[src/rtl/sram_arbiter_if.sv]
// Bus bundle for sram_arbiter: fetch port, data port, SRAM side and status.
// The arbiter uses the slave modport; the requesters/SRAM side use master.
interface sram_arbiter_if #(
    parameter int ADDR_W = 11,
    parameter int DATA_W = 32
);
    logic              if_req;
    logic [ADDR_W-1:0] if_addr;
    logic [DATA_W-1:0] if_rdata;
    logic              if_ack;
    logic              d_req;
    logic              d_we;
    logic [ADDR_W-1:0] d_addr;
    logic [DATA_W-1:0] d_wdata;
    logic [DATA_W-1:0] d_rdata;
    logic              d_ack;
    logic              mem_en;
    logic              mem_we;
    logic [ADDR_W-1:0] mem_addr;
    logic [DATA_W-1:0] mem_wdata;
    logic [DATA_W-1:0] mem_rdata;
    logic              stall;
    logic              busy;

    modport slave (
        input  if_req, if_addr, d_req, d_we, d_addr, d_wdata, mem_rdata,
        output if_rdata, if_ack, d_rdata, d_ack,
        output mem_en, mem_we, mem_addr, mem_wdata, stall, busy
    );

    modport master (
        output if_req, if_addr, d_req, d_we, d_addr, d_wdata, mem_rdata,
        input  if_rdata, if_ack, d_rdata, d_ack,
        input  mem_en, mem_we, mem_addr, mem_wdata, stall, busy
    );
endinterface

[src/rtl/sram_arbiter.sv]
// sram_arbiter: shares one single-port SRAM between a fetch port and a data
// port. One transaction at a time: IDLE -> ACCESS (WAIT_CYCLES cycles) ->
// DONE (one-cycle ack) -> IDLE.
// Optional feature: define SRAM_ARB_ROUND_ROBIN_EN to alternate ties between
// the ports; without it the data port wins every tie.
module sram_arbiter #(
    parameter int ADDR_W      = 11,
    parameter int DATA_W      = 32,
    parameter int WAIT_CYCLES = 2
) (
    input  logic         clk,
    input  logic         rst,
    sram_arbiter_if.slave bus
);
    // A wait count of zero still needs one access cycle.
    localparam int WC    = (WAIT_CYCLES < 1) ? 1 : WAIT_CYCLES;
    localparam int CNT_W = (WC > 1) ? $clog2(WC) : 1;
    localparam logic [CNT_W-1:0] CNT_LOAD = CNT_W'(WC - 1);
    localparam logic [CNT_W-1:0] CNT_ONE  = CNT_W'(1);
    localparam logic [CNT_W-1:0] CNT_ZERO = CNT_W'(0);

    typedef enum logic [1:0] {
        ST_IDLE   = 2'd0,
        ST_ACCESS = 2'd1,
        ST_DONE   = 2'd2
    } state_t;

    state_t            state_q, state_d;
    logic [CNT_W-1:0]  cnt_q, cnt_d;
    logic              own_data_q, own_data_d;   // 1: data port owns the transaction
    logic              we_q, we_d;
    logic [ADDR_W-1:0] addr_q, addr_d;
    logic [DATA_W-1:0] wdata_q, wdata_d;
    logic [DATA_W-1:0] if_rdata_q, if_rdata_d;
    logic [DATA_W-1:0] d_rdata_q, d_rdata_d;
    logic              if_ack_q, if_ack_d;
    logic              d_ack_q, d_ack_d;
    logic              mem_en_q, mem_en_d;
    logic              mem_we_q, mem_we_d;
    logic              busy_q, busy_d;
    logic              grant_data_s;

`ifdef SRAM_ARB_ROUND_ROBIN_EN
    logic              last_data_q, last_data_d; // 1: last grant went to data

    // Tie goes to the port not granted last; a lone request always wins.
    always_comb begin
        if (bus.if_req && bus.d_req) begin
            grant_data_s = ~last_data_q;
        end else begin
            grant_data_s = bus.d_req;
        end
    end
`else
    // Data port wins every tie.
    always_comb begin
        grant_data_s = bus.d_req;
    end
`endif

    // Next-state and datapath logic for the three-state access FSM.
    always_comb begin
        state_d    = state_q;
        cnt_d      = cnt_q;
        own_data_d = own_data_q;
        we_d       = we_q;
        addr_d     = addr_q;
        wdata_d    = wdata_q;
        if_rdata_d = if_rdata_q;
        d_rdata_d  = d_rdata_q;
        if_ack_d   = 1'b0;
        d_ack_d    = 1'b0;
`ifdef SRAM_ARB_ROUND_ROBIN_EN
        last_data_d = last_data_q;
`endif
        case (state_q)
            ST_IDLE: begin
                if (bus.if_req || bus.d_req) begin
                    own_data_d = grant_data_s;
                    if (grant_data_s) begin
                        addr_d  = bus.d_addr;
                        wdata_d = bus.d_wdata;
                        we_d    = bus.d_we;
                    end else begin
                        addr_d  = bus.if_addr;
                        wdata_d = {DATA_W{1'b0}};
                        we_d    = 1'b0;
                    end
                    cnt_d   = CNT_LOAD;
                    state_d = ST_ACCESS;
`ifdef SRAM_ARB_ROUND_ROBIN_EN
                    last_data_d = grant_data_s;
`endif
                end else begin
                    state_d = ST_IDLE;
                end
            end
            ST_ACCESS: begin
                if (cnt_q == CNT_ZERO) begin
                    // Last access cycle: read data is valid now; writes leave rdata alone.
                    if (!we_q && own_data_q) begin
                        d_rdata_d = bus.mem_rdata;
                    end else if (!we_q) begin
                        if_rdata_d = bus.mem_rdata;
                    end else begin
                        d_rdata_d = d_rdata_q;
                    end
                    if_ack_d = ~own_data_q;
                    d_ack_d  = own_data_q;
                    state_d  = ST_DONE;
                end else begin
                    cnt_d   = cnt_q - CNT_ONE;
                    state_d = ST_ACCESS;
                end
            end
            ST_DONE: begin
                state_d = ST_IDLE;
            end
            default: begin
                state_d = ST_IDLE;
            end
        endcase
        mem_en_d = (state_d == ST_ACCESS);
        mem_we_d = (state_d == ST_ACCESS) && we_d;
        busy_d   = (state_d != ST_IDLE);
    end

    // State and output registers with synchronous reset.
    always_ff @(posedge clk) begin
        if (rst) begin
            state_q    <= ST_IDLE;
            cnt_q      <= CNT_ZERO;
            own_data_q <= 1'b0;
            we_q       <= 1'b0;
            addr_q     <= {ADDR_W{1'b0}};
            wdata_q    <= {DATA_W{1'b0}};
            if_rdata_q <= {DATA_W{1'b0}};
            d_rdata_q  <= {DATA_W{1'b0}};
            if_ack_q   <= 1'b0;
            d_ack_q    <= 1'b0;
            mem_en_q   <= 1'b0;
            mem_we_q   <= 1'b0;
            busy_q     <= 1'b0;
`ifdef SRAM_ARB_ROUND_ROBIN_EN
            last_data_q <= 1'b1;
`endif
        end else begin
            state_q    <= state_d;
            cnt_q      <= cnt_d;
            own_data_q <= own_data_d;
            we_q       <= we_d;
            addr_q     <= addr_d;
            wdata_q    <= wdata_d;
            if_rdata_q <= if_rdata_d;
            d_rdata_q  <= d_rdata_d;
            if_ack_q   <= if_ack_d;
            d_ack_q    <= d_ack_d;
            mem_en_q   <= mem_en_d;
            mem_we_q   <= mem_we_d;
            busy_q     <= busy_d;
`ifdef SRAM_ARB_ROUND_ROBIN_EN
            last_data_q <= last_data_d;
`endif
        end
    end

    assign bus.if_rdata  = if_rdata_q;
    assign bus.if_ack    = if_ack_q;
    assign bus.d_rdata   = d_rdata_q;
    assign bus.d_ack     = d_ack_q;
    assign bus.mem_en    = mem_en_q;
    assign bus.mem_we    = mem_we_q;
    assign bus.mem_addr  = addr_q;
    assign bus.mem_wdata = wdata_q;
    assign bus.busy      = busy_q;
    // Stall is combinational so it reflects a request in the very cycle it appears.
    assign bus.stall     = (bus.if_req & ~if_ack_q) | (bus.d_req & ~d_ack_q);
endmodule

[src/flat_wrapper.sv]
// flat-port wrapper written by rule: the top's interface ports become plain ports
module sram_arbiter_flat 
#(
    parameter int ADDR_W      = 11,
    parameter int DATA_W      = 32,
    parameter int WAIT_CYCLES = 2
)
  (clk, rst, bus_if_req, bus_if_addr, bus_d_req, bus_d_we, bus_d_addr, bus_d_wdata, bus_mem_rdata, bus_if_rdata, bus_if_ack, bus_d_rdata, bus_d_ack, bus_mem_en, bus_mem_we, bus_mem_addr, bus_mem_wdata, bus_stall, bus_busy);
  sram_arbiter_if #(.ADDR_W(ADDR_W), .DATA_W(DATA_W)) bus_i ();
  input  logic clk;
  input  logic rst;
  input wire logic [$bits(bus_i.if_req)-1:0] bus_if_req;
  input wire logic [$bits(bus_i.if_addr)-1:0] bus_if_addr;
  input wire logic [$bits(bus_i.d_req)-1:0] bus_d_req;
  input wire logic [$bits(bus_i.d_we)-1:0] bus_d_we;
  input wire logic [$bits(bus_i.d_addr)-1:0] bus_d_addr;
  input wire logic [$bits(bus_i.d_wdata)-1:0] bus_d_wdata;
  input wire logic [$bits(bus_i.mem_rdata)-1:0] bus_mem_rdata;
  output wire logic [$bits(bus_i.if_rdata)-1:0] bus_if_rdata;
  output wire logic [$bits(bus_i.if_ack)-1:0] bus_if_ack;
  output wire logic [$bits(bus_i.d_rdata)-1:0] bus_d_rdata;
  output wire logic [$bits(bus_i.d_ack)-1:0] bus_d_ack;
  output wire logic [$bits(bus_i.mem_en)-1:0] bus_mem_en;
  output wire logic [$bits(bus_i.mem_we)-1:0] bus_mem_we;
  output wire logic [$bits(bus_i.mem_addr)-1:0] bus_mem_addr;
  output wire logic [$bits(bus_i.mem_wdata)-1:0] bus_mem_wdata;
  output wire logic [$bits(bus_i.stall)-1:0] bus_stall;
  output wire logic [$bits(bus_i.busy)-1:0] bus_busy;
  assign bus_i.if_req = bus_if_req;
  assign bus_i.if_addr = bus_if_addr;
  assign bus_i.d_req = bus_d_req;
  assign bus_i.d_we = bus_d_we;
  assign bus_i.d_addr = bus_d_addr;
  assign bus_i.d_wdata = bus_d_wdata;
  assign bus_i.mem_rdata = bus_mem_rdata;
  assign bus_if_rdata = bus_i.if_rdata;
  assign bus_if_ack = bus_i.if_ack;
  assign bus_d_rdata = bus_i.d_rdata;
  assign bus_d_ack = bus_i.d_ack;
  assign bus_mem_en = bus_i.mem_en;
  assign bus_mem_we = bus_i.mem_we;
  assign bus_mem_addr = bus_i.mem_addr;
  assign bus_mem_wdata = bus_i.mem_wdata;
  assign bus_stall = bus_i.stall;
  assign bus_busy = bus_i.busy;
  sram_arbiter #(.ADDR_W(ADDR_W), .DATA_W(DATA_W), .WAIT_CYCLES(WAIT_CYCLES)) u_core (.clk(clk), .rst(rst), .bus(bus_i));
endmodule
[config.mk]
export PLATFORM = ihp-sg13g2
export DESIGN_NAME = sram_arbiter_flat
export DESIGN_NICKNAME = d
export VERILOG_FILES = /design/src/rtl/sram_arbiter_if.sv /design/src/rtl/sram_arbiter.sv /design/src/flat_wrapper.sv
export SDC_FILE = /design/constraint.sdc
export NUM_CORES = 1
export LEC_CHECK = 0
export ABC_AREA = 0
export BUFFER_PORTS_ARGS = -buffer_cell sg13g2_buf_2
export CAP_MARGIN = 40
export CORE_ASPECT_RATIO = 1.75
export CORE_UTILIZATION = 51
export CTS_CLUSTER_DIAMETER = 200
export DETAILED_ROUTE_END_ITERATION = 7
export PLACE_DENSITY = 0.82
export SYNTH_ARGS = -nofsm -noshare
export SYNTH_HDL_FRONTEND = slang
export SYNTH_SLANG_ARGS = --single-unit
[constraint.sdc]
create_clock -name clk -period 1.5 [get_ports clk]
set_input_delay 0.3 -clock clk [delete_from_list [all_inputs] [get_ports clk]]
set_output_delay 0.3 -clock clk [all_outputs]
set_load 0.02 [all_outputs]
# Yosys cells after proc, flatten, opt, wreduce, memory -nomap -nowiden
# Cells that the tools add are included.
[totals]
out_inout_bits = 113
input_bits = 91
word_cells = 50
ff_bits = 117
[op_classes]
eq_ne = 3
reduce_logical = 12
n_addsub = 1
bitwise = 10
n_mux = 11
[ops]
columns = ["operator", "count"]
rows = [
  ["$mux 32", 1],
  ["$mux 11", 1],
  ["$not 1->1", 7],
  ["$mux 1", 6],
  ["$eq 2x1->1 const B", 2],
  ["$pmux 2 s2", 1],
  ["$reduce_and 2->1", 2],
  ["$reduce_and 4->1", 1],
  ["$reduce_bool 2->1", 2],
  ["$reduce_and 3->1", 1],
  ["$reduce_or 3->1", 1],
  ["$and 1x1->1", 2],
  ["$logic_and 1x1->1", 2],
  ["$logic_not 2->1", 1],
  ["$mux 2", 1],
  ["$ne 2x1->1 const B", 1],
  ["$pmux 1 s2", 1],
  ["$logic_not 1->1", 1],
  ["$logic_or 1x1->1", 1],
  ["$or 1x1->1", 1],
  ["$sub 1x1->1 const B", 1],
]

# Depth between registers and ports, before layout
# Gate-level depths: netlist (run 1).
[depth]
ltp_word = 5
ltp_mapped = 6
depth_no_buf = 3

# Worst setup path after synthesis (run 1)
# No wires, ideal clock.
[synth_timing]
path_kind = "in2out"
start = "in bus_d_req"
end = "out bus_stall"
path_buffers = 3
required_time_ns = 1.200
setup_slack_ns = 0.295
arrival_ns = 0.905
stages = 5
path_cell_list = "buf_2 -> buf_2 -> buf_1 -> nand2b_1 -> o21ai_1"
[synth_between]
elab_chain_cells = 2
[synth_rtl]
columns = ["item", "line_no", "source"]
rows = [
  ["start: declaration", "flat_wrapper.sv:14", "input wire logic [$bits(bus_i.d_req)-1:0] bus_d_req;"],
  ["$and 1x1->1", "sram_arbiter.sv:177", "assign bus.stall = (bus.if_req & ~if_ack_q) | (bus.d_req & ~d_ack_q);"],
  ["$or 1x1->1", "sram_arbiter.sv:177", ""],
  ["end: declaration", "flat_wrapper.sv:27", "output wire logic [$bits(bus_i.stall)-1:0] bus_stall;"],
]
# No other way between the ends.

# Final worst setup path (run 1)
[layout_timing]
start = "reg u_core.state_q[0]"
end = "reg u_core.d_rdata_q[1] (netlist: u_core.bus.d_rdata[1])"
[layout_between]
elab_chain_cells = 2
[layout_rtl]
columns = ["item", "line_no", "source"]
rows = [
  ["start: declaration", "sram_arbiter.sv:28", "state_t state_q, state_d;"],
  ["start signal: assignment", "sram_arbiter.sv:148", "state_q <= state_d;"],
  ["$eq 2x1->1", "sram_arbiter.sv:76", "case (state_q)"],
  ["$reduce_and 3->1 (no source line)", "-", ""],
  ["end signal: assignment", "sram_arbiter.sv:138", "d_rdata_q <= {DATA_W{1'b0}};"],
  ["end signal: assignment", "sram_arbiter.sv:155", "d_rdata_q <= d_rdata_d;"],
  ["end: declaration", "sram_arbiter.sv:35", "logic [DATA_W-1:0] d_rdata_q, d_rdata_d;"],
]
# No other way between the ends.
# A chain may end at the register's enable or synchronous reset.

==> flow_summary.ini, run 1 <==
[timing]
setup_viol = 0
hold_violations = 0
finalMaxSlewViolations = 0
fin_setup_tns_ns = 0
slew_headroom_pct = 83.34
fanout_violations = 1
period_share_pct = 82.47
fin_crit_ns = 1.237
tightestPinTransition_ns = 0.4178
fmax_mhz = 808.4
rsz0062_at_grt = false
setup_ws_ns = 0.2630
fin_skew_ns = 0.006424

[clock_tree]
cts.reportedPaths.clkPinSlew_ns = 0.02
cts_sinks = 116
cts_setup_buffers = 0
htree_levels = 5
clockRootBuffer = buf_8
clock_path_buffers = 3
cts_buffers = 49
clock_latency_ns = 0.36
post_cts_resized = 0
cts_hold_buf = 0
cts_tree = done

[synthesis]
postSynthAreaPerCell_sq_um = 20.01
yosysWarningCount = 1
synth_cell_types = 22
ys_seq_area_share_pct = 57.73
yosys_most_used_dff = dfrbpq_1
yosys_register_bits = 116
syn_area_sq_mm = 0.009843
syn_inst = 492

[finish]
syn2layout_area_growth_pct = 44.52
drive_above_1_share_pct = 30.21
nets = 978
diodes = 0
num-fill-cells = 794
multi_input_area_sq_mm = 0.003661
regArea_sq_mm = 0.005683

[global_route]
grt_pass1_wl_um = 35520
antenna_found_initial = 0
overflow = 0
grt_pass1_vias = 4986
grt_usage_pct = 10.38
grt_use_metal3_pct = 16.03
grt.busiest_layer = Metal2
grt.metal2_usage_pct = 26.66
use_metal4_pct = 0
grt_max_degree = 17

[place]
dp_slack_ns = 0.2571
io_buffers = 203
place.gp.congestion = 0.5972
hpwl_um = 18190

[detailed_routing]
vias = 4680
wl_per_cell_um = 25.96
drc = 0
drt_pass1_iterations = 4
drt-total-wl_um = 23290
drtIter0Drc = 208
via_per_inst = 5.217
ant_nets = 0

[power]
p_leak_nw = 413.9
p_per_area_mw_per_mm2 = 693.0
ir_worst_vdd_mv = 7.693

[min_path]
worst_hold_path_type = primary input to flip-flop

[outcome]
outcome = finished, violations left
violations = max-fanout violations

[setup_path]
crit_path_start_kind = flip-flop
ff2ff_setup_slack_ns = 0.26
crit_path_max_fanout = 8
cp.required_ns = 1.74
critPathKind = flip-flop to flip-flop
path_cells = nand2b_2 -> nor4_2 -> buf_2 -> buf_1 -> mux2_1
endpoint_kind = flip-flop
max_stage_delay_ns = 0.25
arrival_ns = 1.48
slowest_stage = dfrbpq_1

[job]
cap_viol_max_count = 0

[floorplanning]
die_h_um = 218.8
rows = 48
start_util_pct = 51.84
io_pins = 204
core-area_sq_mm = 0.01899
nWellTaps = 0
dieWidth_um = 140.0
die_area_sq_mm = 0.03063
-- path summary, 6_finish.rpt --
| kind | depth (start not counted) | start | endpoint |
|---|---|---|---|
| hold / removal | 3 | bus_d_wdata[27] | u_core.bus.mem_wdata[27] |
| setup reg to reg | 5 | u_core.state_q[0] | u_core.bus.d_rdata[1] |
| setup / recovery | 5 | u_core.state_q[0] | u_core.bus.d_rdata[1] |
| hold reg to reg | 2 | u_core.bus.mem_addr[6] | u_core.bus.mem_addr[6] |
-- cells in the final DEF (no fill, tap or decap) --
cell type / n
or2_2: 1
dfrbpq_1: 116
o21ai_1: 36
a21oi_1: 45
buf_2: 210
nor4_2: 2
tiehi: 116
nand3_1: 33
nor3_1: 22
and2_1: 2
mux2_1: 71
nor2_1: 3
or2_1: 1
nor2b_1: 98
a221oi_1: 2
buf_1: 61
buf_8: 37
nand2b_1: 1
inv_1: 17
buf_16: 16
nand2b_2: 1
mux2_2: 4
nand2_1: 2
-- cells in the mapped netlist, drive strengths merged, types with 2 or more instances --
master,number,share of area [%]
nor4,2,0.44
nor3,22,2.0
and2,2,0.18
nand3,33,3.0
inv,5,0.28
or2,2,0.20
buf,46,4.7
nor2,3,0.22
dfrbpq,116,58
nor2b,98,9.0
a221oi,2,0.29
a21oi,45,4.1
mux2,75,14
nand2,2,0.15
o21ai,36,3.3
nand2b,2,0.24
-- flip-flops by register name, summed over array words and instances, names as in the netlist, 2 cells and up --
| name | flops |
|---|---|
| u_core.bus.mem_wdata | 32 |
| u_core.bus.if_rdata | 32 |
| u_core.state_q | 2 |
| u_core.bus.d_rdata | 32 |
| u_core.bus.mem_addr | 11 |
-- logic make-up after synthesis --
group,count (synthesis),synth area share (%)
compound gates,83,7.760
buf+inv,51,4.995
flops,116,57.73
mux,75,13.90
other cells,1,0.07373
simple gates,166,15.54
-- cell type report --
class                           count  area share, %
Clock inverter                     12         0.4592
Tie cell                          116          5.918
Multi-Input combinational cell    324          25.74
Clock buffer                       49          10.57
Timing Repair Buffer              275          17.17
Sequential cell                   116          39.95
Inverter                            5         0.1913
-- through the flow --
stage          hold WS [ns]  total power, mW  instance area, sq um  utilization (%)  instances
2_1_floorplan        0.2876            5.092                 10680                -        607
6_report             0.1236            9.857                 14220            74.92        897
5_1_grt              0.1038            10.15                 14220            74.92        897
4_1_cts              0.1071            9.881                 14220            74.92        897
3_5_place_dp         0.2821            5.448                 12660            66.66        836
3_3_place_gp         0.2861            5.420                 12660            66.66        836
-- critical path, delay by kind of cell (launching register included) --
family / cells / cell delay, ns
buffers and inverters: 2 / 0.40
DFF: 1 / 0.25
and+or+nand+nor: 2 / 0.24
muxes: 1 / 0.22
-- report_power, final --
part | total (mW) | internal [mW] | switching [mW]
sequential | 4.52 | 4.44 | 0.0739
clock | 4.43 | 3.18 | 1.25
combinational | 0.912 | 0.421 | 0.492
-- per-layer routing --
metal / routed length (um) / share of wire, % / vias to the layer above
Metal3: 10450 / 45 / 77
Metal1: - / - / 2468
Metal5: 0 / 0 / -
Metal4: 355 / 1.5 / 0
Metal2: 12490 / 54 / 2135
Power figures use the tool's default switching activity.
==> inputs of run 2 (changes only) <==
==> constraint.sdc (replaced) <==
create_clock -name clk -period 1.2 [get_ports clk]
set_input_delay 0.24 -clock clk [delete_from_list [all_inputs] [get_ports clk]]
set_output_delay 0.24 -clock clk [all_outputs]
set_load 0.02 [all_outputs]
==> flow_summary.ini, run 2 (synthesized netlist as in run 1, its figures left out) <==
[outcome]
outcome = finished, violations left
violations = max-fanout violations

[setup_path]
reg2reg_to = u_core.bus.if_rdata[27]
slowest_stage = dfrbpq_1
ff2ff_setup_slack_ns = 0.09
cp.required_ns = 1.44
crit_path_max_fanout = 8
cp.depth = 5
crit_family = simple AND/OR/NAND/NOR gates
max_stage_delay_ns = 0.25
r2r_cells = 5
crit_buf_inv = 2
endpoint_kind = flip-flop
arrival_ns = 1.34
crit_path_start_kind = flip-flop
path_cells = nand2b_2 -> nor4_2 -> buf_8 -> buf_1 -> mux2_1
critPathKind = flip-flop to flip-flop
reg2reg_from = u_core.state_q[0]

[power]
ir_worst_vdd_mv = 12.31
p_sw_mw = 2.300
p_per_area_mw_per_mm2 = 863.2
pwr-share-seq_pct = 45.6
sw_frac_of_total_pct = 18.57
p_comb_share_pct = 9.6
power.internal_mw = 10.08
clockPowerShare_pct = 44.8
p_leak_nw = 414.9

[job]
cap_viol_max_count = 0

[clock_tree]
htree_levels = 5
cts_tree = done
cts_buffers = 49
post_cts_resized = 0
clockRootBuffer = buf_8
clock_path_buffers = 3
cts_hold_buf = 0
cts_setup_buffers = 0
cts_sinks = 116
clock_latency_ns = 0.36
cts.reportedPaths.clkPinSlew_ns = 0.02

[timing]
whs_ns = 0.06035
setup_ws_ns = 0.09278
fmax_mhz = 903.2
fin_setup_tns_ns = 0
slew_headroom_pct = 92.11
rsz0062_at_grt = false
fanout_violations = 1
setup_viol = 0
tightestPinTransition_ns = 0.1979
finalMaxSlewViolations = 0
fin_skew_ns = 0.008317
hold_violations = 0
period_share_pct = 92.27
fin_crit_ns = 1.107

[finish]
drive_above_1_share_pct = 32.10
nets = 975
diodes = 0
final_core_util_pct = 75.56
syn2layout_area_growth_pct = 45.75
layout_commonest_cell = buf_2
final_cell_mix = 215 x buf_2, 116 x dfrbpq_1, 116 x tiehi, 98 x nor2b_1, 71 x mux2_1

[min_path]
hold_start = bus_d_wdata[10]
worstHoldEndpoint = u_core.bus.mem_wdata[10]
worst_hold_path_type = primary input to flip-flop
hold_path_depth = 3

[floorplanning]
io_pins = 204
start_util_pct = 51.84
die_h_um = 218.8
nWellTaps = 0
rows = 48
die_area_sq_mm = 0.03063
core-area_sq_mm = 0.01899
dieWidth_um = 140.0

[place]
io_buffers = 203
dp_slack_ns = 0.08690
place.gp.congestion = 0.5914
hpwl_um = 18260

[global_route]
overflow = 0
grt_pass1_wl_um = 37270
grt_usage_pct = 10.98
grt_pass1_vias = 5091
grt_max_degree = 17
antenna_found_initial = 0

[detailed_routing]
ant_nets = 0
drc = 0
drt_pass1_iterations = 4
wl_per_cell_um = 27.33
drtIter0Drc = 230
vias = 4742
drt-total-wl_um = 24430
via_per_inst = 5.304
[run 2: final cells by class]
cell class / count / area [sq um]
Fill cell: 759 / 4639
Multi-Input combinational cell: 324 / 3661
Sequential cell: 116 / 5683
Tie cell: 116 / 841.9
Clock inverter: 12 / 65.32
Timing Repair Buffer: 272 / 2564
Inverter: 5 / 27.22
Clock buffer: 49 / 1504
[run 2: how the worst max path moves through the flow]
stage,start,end
floorplan,u_core.state_q[0],u_core.bus.d_rdata[10]
global placement,bus_d_req,u_core.bus.mem_wdata[30]
detailed placement,bus_d_req,u_core.bus.mem_wdata[23]
CTS,u_core.state_q[0],u_core.bus.d_rdata[1]
global route,u_core.state_q[0],u_core.bus.if_rdata[27]
finish,u_core.state_q[0],u_core.bus.if_rdata[27]
[run 2: worst reg2reg max path, stage delays in order, from the launching register on]
cell      delay, ns
dfrbpq_1       0.25
nand2b_2       0.11
nor4_2         0.18
buf_8          0.15
buf_1          0.11
mux2_1         0.18
[run 2: power groups by stage]
stage | combinational, mW | sequential (mW) | clock, mW
4_1_cts | 1.18 | 5.65 | 5.58
5_1_grt | 1.28 | 5.66 | 5.80
3_3_place_gp | 1.13 | 5.68 | 0
3_5_place_dp | 1.16 | 5.69 | 0
6_report | 1.18 | 5.65 | 5.55
2_1_floorplan | 0.581 | 5.78 | 0
[run 2: per-stage QoR]
step	instances	total power, mW	cell area [sq um]
after floorplan	607	6.365	10680
after global placement	833	6.804	12780
after detailed placement	833	6.846	12780
after CTS	894	12.41	14350
after global routing	894	12.75	14350
final	894	12.38	14350
[run 2: layer usage]
metal | track usage, % | vias to the layer above | wire length [um] | part of all wire (%)
Metal4 | 0.2096 | 0 | 493 | 2.0
Metal5 | 0 | - | 0 | 0
Metal1 | - | 2469 | - | -
Metal2 | 28.17 | 2189 | 13050 | 53
Metal3 | 16.82 | 84 | 10890 | 45
==> inputs of run 3 (changes only) <==
--- a/config.mk
+++ b/config.mk
@@ -6,12 +6,12 @@
 export NUM_CORES = 1
 export LEC_CHECK = 0
 export ABC_AREA = 0
-export BUFFER_PORTS_ARGS = -buffer_cell sg13g2_buf_2
 export CAP_MARGIN = 40
 export CORE_ASPECT_RATIO = 1.75
-export CORE_UTILIZATION = 51
+export CORE_UTILIZATION = 62
 export CTS_CLUSTER_DIAMETER = 200
 export DETAILED_ROUTE_END_ITERATION = 7
+export DONT_BUFFER_PORTS = 1
 export PLACE_DENSITY = 0.82
 export SYNTH_ARGS = -nofsm -noshare
 export SYNTH_HDL_FRONTEND = slang
==> flow_summary.ini, run 3 (synthesized netlist as in run 1, its figures left out) <==
[setup_path]
endpoint_kind = flip-flop
crit_buf_inv = 2
crit_family = buffers and inverters
critPathKind = flip-flop to flip-flop
cp.required_ns = 1.45
max_stage_delay_ns = 0.22
arrival_ns = 1.35
path_cells = nand2b_2 -> nor4_2 -> buf_8 -> buf_1 -> mux2_1
crit_path_start_kind = flip-flop
slowest_stage = dfrbpq_2
crit_path_max_fanout = 8

[timing]
setup_viol = 0
setup_ws_ns = 0.09141
finalMaxSlewViolations = 0
hold_violations = 2
fmax_mhz = 902.0
fin_setup_tns_ns = 0
fin_skew_ns = 0.007518
rsz0062_at_grt = false
slew_headroom_pct = 89.39
period_share_pct = 92.38
fanout_violations = 1
tightestPinTransition_ns = 0.2660
whs_ns = -0.0006972
fin_crit_ns = 1.109

[floorplanning]
die_h_um = 201.7
io_pins = 204
rows = 43
nWellTaps = 0
start_util_pct = 64.04
die_area_sq_mm = 0.02627
dieWidth_um = 130.2
core-area_sq_mm = 0.01537

[power]
p_per_area_mw_per_mm2 = 946.1
ir_worst_vdd_mv = 10.00
p_leak_nw = 287.0
finalPower_mw = 12.06

[place]
place.gp.congestion = 0.6113
io_buffers = 0
dp_slack_ns = 0.04175
hpwl_um = 15200

[finish]
final_core_util_pct = 82.91
syn2layout_area_growth_pct = 29.46
final_cell_mix = 116 x tiehi, 114 x dfrbpq_1, 98 x nor2b_1, 71 x mux2_1, 45 x a21oi_1
nets = 782
layout_commonest_cell = tiehi
diodes = 0
drive_above_1_share_pct = 10.41

[detailed_routing]
via_per_inst = 5.981
drc = 0
ant_nets = 0
drt_pass1_iterations = 4
wl_per_cell_um = 31.42
vias = 4193
drtIter0Drc = 299
drt-total-wl_um = 22020

[clock_tree]
cts_tree = done
clockRootBuffer = buf_8
cts_buffers = 49
cts_sinks = 116
clock_latency_ns = 0.36
clock_path_buffers = 3
cts.reportedPaths.clkPinSlew_ns = 0.02
htree_levels = 5

[global_route]
grt_pass1_wl_um = 33310
grt_pass1_vias = 4361
antenna_found_initial = 0
grt_usage_pct = 11.49
overflow = 0
grt_max_degree = 130

[min_path]
worst_hold_path_type = primary input to flip-flop

[job]
cap_viol_max_count = 0

[outcome]
violations = negative hold slack, max-fanout violations
outcome = finished, violations left
-- run 3: stage by stage --
step,cell area [sq um],cells
2_1_floorplan,10680,607
3_3_place_gp,10570,601
3_5_place_dp,10570,601
4_1_cts,12710,697
5_1_grt,12740,701
6_report,12740,701
-- run 3: layout make-up --
cell class / count / area, sq um
tie cells: 116 / 841.9
fillers: 470 / 2627
clock buffers: 49 / 1504
repair buffers: 79 / 956.2
flip-flops and latches: 116 / 5686
inverters: 5 / 27.22
clock inverters: 12 / 65.32
multi-input cells: 324 / 3661
-- run 3: report_power, final --
group / switching (mW) / total (mW) / internal [mW]
clock: 1.53 / 5.50 / 3.97
combinational: 0.359 / 0.740 / 0.381
sequential: 0.253 / 5.81 / 5.56
total: 2.14 / 12.1 / 9.91
-- run 3: final timing paths --
| path | startpoint | end | slack (ns) | depth (start not counted) |
|---|---|---|---|---|
| setup / recovery | u_core.state_q[0] | u_core.bus.d_rdata[9] | 0.09 | 5 |
| setup reg to reg | u_core.state_q[0] | u_core.bus.d_rdata[9] | 0.09 | 5 |
| hold reg to reg | u_core.own_data_q | u_core.bus.d_ack | 0.32 | 1 |
| hold / removal | rst | u_core.bus.mem_wdata[1] | -0.0007 | 1 |
-- run 3: repair_timing --
| action | CTS | global route |
|---|---|---|
| hold buffers | 35 | 1 |
| endpoints found under the setup margin | 0 | 10 |
| setup buffers | 0 | 2 |
| endpoints found under the hold margin | 40 | 1 |
| resized for setup | 0 | 3 |
-- run 3: routing by layer --
metal	vias up	routed length, um	global-route usage [%]
Metal5	-	3	0
Metal4	2	783	0.7913
Metal3	124	9110	16.42
Metal2	1985	12130	30.60
Metal1	2082	-	-
